`config.mk`:
```
export PLATFORM = ihp-sg13g2
export DESIGN_NAME = reg_share_arbiter
export DESIGN_NICKNAME = d
export VERILOG_FILES = /design/src/rtl/reg_share_arbiter.sv
export SDC_FILE = /design/constraint.sdc
export NUM_CORES = 1
export LEC_CHECK = 0
export ABC_AREA = 1
export BUFFER_PORTS_ARGS = -buffer_cell sg13g2_buf_2
export CAP_MARGIN = 15
export CORE_ASPECT_RATIO = 0.9
export CORE_MARGIN = 20
export CORE_UTILIZATION = 49
export CTS_CLUSTER_DIAMETER = 200
export DETAILED_ROUTE_END_ITERATION = 10
export GPL_ROUTABILITY_DRIVEN = 0
export HOLD_SLACK_MARGIN = 0.15
export MAX_ROUTING_LAYER = Metal4
export PLACE_DENSITY = 0.78
export SKIP_LAST_GASP = 1
export SLEW_MARGIN = 20
export SYNTH_ARGS = -nofsm -noshare
export SYNTH_HDL_FRONTEND = slang
export SYNTH_SLANG_ARGS = --single-unit
```
`constraint.sdc`:
```
create_clock -name clk -period 1.1 [get_ports clk]
set_input_delay 0.11 -clock clk [delete_from_list [all_inputs] [get_ports clk]]
set_output_delay 0.11 -clock clk [all_outputs]
set_load 0.005 [all_outputs]
```
`src/rtl/reg_share_arbiter.sv`:
```
// ---------------------------------------------------------------------------
// reg_share_arbiter
//
// Round-robin arbiter and write sequencer for one shared DW-bit register.
// NREQ requesters compete for write access. The winner holds the grant for
// up to HOLD writes, or until it drops its request. The grant then rotates
// to the next requester at or after the one following the previous winner.
// Re-arbitration happens in the same edge as the release, so a busy bus
// has no idle cycles between grants.
//
// Optional build macro:
//   INVERT_STORE_EN - the register stores ~wdata instead of wdata.
//                     The reset value and all timing are unchanged.
//
// Ports:
//   clk      in   rising-edge clock
//   rst      in   asynchronous active-low reset
//   req      in   [NREQ]     level-sensitive request per requester
//   wdata    in   [NREQ*DW]  packed write data, requester i at [i*DW +: DW]
//   gnt      out  [NREQ]     registered one-hot grant (or zero)
//   busy     out             high while in the GRANT state
//   q        out  [DW]       shared register contents
//   q_valid  out             one-cycle pulse after each write
//   owner    out  [clog2]    index of the requester that made the last write
// ---------------------------------------------------------------------------
module reg_share_arbiter #(
    parameter int NREQ = 4,
    parameter int DW   = 8,
    parameter int HOLD = 2
) (
    input  logic                      clk,
    input  logic                      rst,
    input  logic [NREQ-1:0]           req,
    input  logic [NREQ*DW-1:0]        wdata,
    output logic [NREQ-1:0]           gnt,
    output logic                      busy,
    output logic [DW-1:0]             q,
    output logic                      q_valid,
    output logic [$clog2(NREQ)-1:0]   owner
);

    localparam int IW = $clog2(NREQ);
    localparam int CW = $clog2(HOLD + 1);

    typedef enum logic {
        IDLE  = 1'b0,
        GRANT = 1'b1
    } state_t;

    state_t          state_q, state_d;
    logic [IW-1:0]   ptr_q, ptr_d;
    logic [IW-1:0]   widx_q, widx_d;
    logic [CW-1:0]   cnt_q, cnt_d;
    logic [NREQ-1:0] gnt_d;
    logic [DW-1:0]   q_d;
    logic            q_valid_d;
    logic [IW-1:0]   owner_d;
    logic            release_now;
    logic [DW-1:0]   store_data;

    // First set request bit at or after index p, wrapping modulo NREQ.
    // Only called when at least one request bit is set.
    function automatic logic [IW-1:0] pick(input logic [NREQ-1:0] r,
                                           input logic [IW-1:0]   p);
        logic found;
        int   idx;
        pick  = p;
        found = 1'b0;
        for (int k = 0; k < NREQ; k++) begin
            idx = (int'(p) + k) % NREQ;
            if (!found && r[idx]) begin
                pick  = IW'(idx);
                found = 1'b1;
            end
        end
    endfunction

    function automatic logic [NREQ-1:0] onehot(input logic [IW-1:0] i);
        onehot    = '0;
        onehot[i] = 1'b1;
    endfunction

    // Only the current grant holder's data slice is ever routed to the
    // register, so non-granted wdata is never sampled.
`ifdef INVERT_STORE_EN
    assign store_data = ~wdata[widx_q*DW +: DW];
`else
    assign store_data = wdata[widx_q*DW +: DW];
`endif

    assign busy = (state_q == GRANT);

    // Next-state logic: arbitration out of IDLE, write/count/release while
    // granted, and same-edge re-arbitration on release using the advanced
    // rotation pointer.
    always_comb begin
        state_d     = state_q;
        ptr_d       = ptr_q;
        widx_d      = widx_q;
        cnt_d       = cnt_q;
        gnt_d       = gnt;
        q_d         = q;
        q_valid_d   = 1'b0;
        owner_d     = owner;
        release_now = 1'b0;

        case (state_q)
            IDLE: begin
                gnt_d = '0;
                if (|req) begin
                    widx_d  = pick(req, ptr_q);
                    gnt_d   = onehot(widx_d);
                    cnt_d   = '0;
                    state_d = GRANT;
                end
            end

            GRANT: begin
                if (req[widx_q]) begin
                    q_d       = store_data;
                    owner_d   = widx_q;
                    q_valid_d = 1'b1;
                    cnt_d     = cnt_q + CW'(1);
                    if (cnt_q == CW'(HOLD - 1)) begin
                        release_now = 1'b1;
                    end
                end else begin
                    // An idle holder loses the grant after a single cycle.
                    release_now = 1'b1;
                end

                if (release_now) begin
                    ptr_d = (widx_q == IW'(NREQ - 1)) ? '0 : widx_q + IW'(1);
                    if (|req) begin
                        widx_d = pick(req, ptr_d);
                        gnt_d  = onehot(widx_d);
                        cnt_d  = '0;
                    end else begin
                        gnt_d   = '0;
                        state_d = IDLE;
                    end
                end
            end

            default: begin
                gnt_d   = '0;
                state_d = IDLE;
            end
        endcase
    end

    // State and output registers; reset aborts any grant in progress.
    always_ff @(posedge clk or negedge rst) begin
        if (!rst) begin
            state_q <= IDLE;
            ptr_q   <= '0;
            widx_q  <= '0;
            cnt_q   <= '0;
            gnt     <= '0;
            q       <= '0;
            q_valid <= 1'b0;
            owner   <= '0;
        end else begin
            state_q <= state_d;
            ptr_q   <= ptr_d;
            widx_q  <= widx_d;
            cnt_q   <= cnt_d;
            gnt     <= gnt_d;
            q       <= q_d;
            q_valid <= q_valid_d;
            owner   <= owner_d;
        end
    end

endmodule

```
==> reports/results.ini <==
[clock_tree]
cts_max_path_buffers = 2
cts_tree = done
clock_latency_ns = 0.19
cts_inserted_buffers = 5
htreeDepth = 2
root_buffer = buf_4
clock-sinks = 22
clk_pin_slew_ns = 0.05

[synth]
synth_xor_area_share_pct = 2.270
synth_area_per_cell_um2 = 12.49
synth.yosys.seq_area_share_pct = 33.71
synth_comb_area_leader = simple AND/OR/NAND/NOR gates
synth_area_um2 = 3197
synth-simple-area-share_pct = 40.19
synthTopCellsByArea = dfrbpq_1 (34%), nand2_1 (21%), a21oi_1 (6.5%), nand2_2 (5.8%), nand3_1 (5.7%)
yosysTopAreaCellShare_pct = 33.71
syn-num-nets = 294
muxShareOfSynthArea_pct = 4.541
synth_seq_cells = 22
syn_inst = 256
ys_warn_count = 1
synth-compound-area-share_pct = 10.95
synth.distinct_cells = 22
yosysTopAreaCell = dfrbpq_1

[critical_path]
cp_max_fo = 4
crit_arrival_ns = 1.43
crit_slowest_cell = dfrbpq_2
worstSetupEndpointType = flop
r2r_cells = 14
cp_num_buf_inv = 1
r2r-start = widx_q[0]$_DFFE_PN0P_
rrSetupSlack_ns = -0.25
worst_path_most_repeated_cell = nand2_2
reg2reg_to = gnt[3]$_DFFE_PN0P_
cp_num_cells = 14
crit_required_ns = 1.18
cpLargestDelayFamily = simple AND/OR/NAND/NOR gates
path_class = flop to flop
timing.critical_path.to = gnt[3]$_DFFE_PN0P_
critical_path.startpoint = widx_q[0]$_DFFE_PN0P_
critPathMaxStageDelay_ns = 0.21
startpoint_type = flop
crit_chain = buf_2, xnor2_1, nand2_1, nand2_2, nor2_2, nand2_2, nand2_2, nand2_2, nand3_1, nor2_2, nand2_2, nand2_2, nand2_2, nand2_2

[global_routing]
grt_pass1_vias = 2051
antenna_found_initial = 0
grt_pass1_wl_mm = 12.06
grt_max_degree = 9
grt-ovfl-total = 0
grtUsageTotal_pct = 9.985

[die]
dieWidth_um = 125.1
die_area_um2 = 14600
core_area_um2 = 6102
rows = 19
start_util_pct = 52.39
tap_cells = 0
io_pins = 54
die_h_um = 116.6

[layout]
diodes = 0
syn_to_final_growth_pct = 34.51
drive_above_1_share_pct = 39.19
fin_nets = 408
layout.cells.non_filler = 370

[status]
violations = negative setup slack
status = complete, but fails checks

[sta]
max_freq_mhz = 742.8
timing.final.ws_setup_ns = -0.2463
maxSlewViolCount = 0
drv_fanout = 0
max_slew_margin_pct = 91.71
timing.final.crit_share_pct = 122.4
setup-violations-final = 19
tightestPinTransition_ns = 0.2079
finalWorstPathRequiredPeriod_ns = 1.346
hold_violations = 0
tns_ns = -2.286
grt_setup_unrepaired = true
whs_ns = 0.2015
finClkSkew_ns = 0.002826

[routing]
routed_wl_mm = 7.694
wl_per_cell_um = 20.79
drt_iter0_drc = 98
drt-pass1-iter-count = 4
vias = 2012
ant_nets = 0
drc = 0
via_per_inst = 5.438

[flow_run]
maxCapViolCount = 0

[worst_hold_path]
hold_path.class = input port to async pin

[place]
hpwl_mm = 5.828
port_buffers = 53
dp_cells = 346

## state kept, by name, indices dropped and copies added (netlist names)
name     flops
q            8
cnt_q        2
busy         1
owner        2
q_valid      1
ptr_q        2
widx_q       2
gnt          4
## through the flow
stage,utilization (%),instance area (um2),setup slack (ns)
final,70.47,4300,-0.2463
after global routing,70.47,4300,-0.3449
after CTS,67.44,4115,-0.2021
after detailed placement,64.05,3908,-0.2000
after global placement,64.05,3908,-0.1673
after floorplan,-,3202,-0.04671
## cell usage in the layout, fill, tap and decap left out, types with 4 or more instances in the layout
cell      synthesis  layout
dfrbpq_1         22      18
o21ai_1           6       6
a21oi_1          23      21
nor2_2            7      14
buf_4             0       5
a22oi_1           8       8
buf_1             5      45
buf_8             3       4
nand2_2          17      43
buf_2             1      68
nor2_1           16       9
mux2_1            8       8
dfrbpq_2          0       4
inv_1            16      15
nand3_1          20      20
nand2_1          92      66
## worst min path at each step
stage	cells after the start	start	to
finish	1	rst	q[5]$_DFFE_PN0P_
global route	1	rst	q[5]$_DFFE_PN0P_
CTS	4	wdata[1]	q[1]$_DFFE_PN0P_
detailed placement	2	gnt[0]$_DFFE_PN0P_	gnt[0]$_DFFE_PN0P_
global placement	2	gnt[3]$_DFFE_PN0P_	gnt[3]$_DFFE_PN0P_
floorplan	0	rst	busy$_DFF_PN0_
## layout make-up
| cell class | count | area (um2) |
|---|---|---|
| multi-input combinational | 207 | 1983 |
| sequential | 22 | 1085 |
| timing repair buffer | 117 | 1038 |
| clock buffer | 5 | 72.58 |
| fill | 301 | 1802 |
| inverter | 17 | 110.7 |
| clock inverter | 2 | 10.89 |
## cells by family after synthesis
kind of cell / count (synthesis)
multiplexers: 8
XOR/XNOR: 5
AND/OR/NAND/NOR: 157
AO/OA/AOI/OAI: 37
flip-flops: 22
buffers and inverters: 27
## cells in the mapped netlist, drive strengths merged
| master | number |
|---|---|
| mux2 | 8 |
| dfrbpq | 22 |
| xnor2 | 3 |
| nand2b | 2 |
| a22oi | 8 |
| nor2b | 1 |
| o21ai | 6 |
| a21oi | 23 |
| xor2 | 2 |
| nor4 | 1 |
| nand2 | 109 |
| buf | 10 |
| nor2 | 23 |
| and2 | 1 |
| inv | 17 |
| nand3 | 20 |
## repair_timing
action,CTS,global route
hold endpoints to repair,0,0
gates resized for setup,10,41
cloned,0,0
pin swaps,5,17
setup endpoints to repair,18,21
hold buffers,0,0
setup buffers,12,7
## routing by layer
metal	vias up	wire length [um]	track usage, %
Metal2	884	3897	17.45
Metal5	-	0	-
Metal3	58	3388	11.73
Metal1	1070	-	-
Metal4	0	408	0.2229
Power is not shown: default switching activity piles up to over one toggle a cycle in this logic, so the estimate is an artifact.
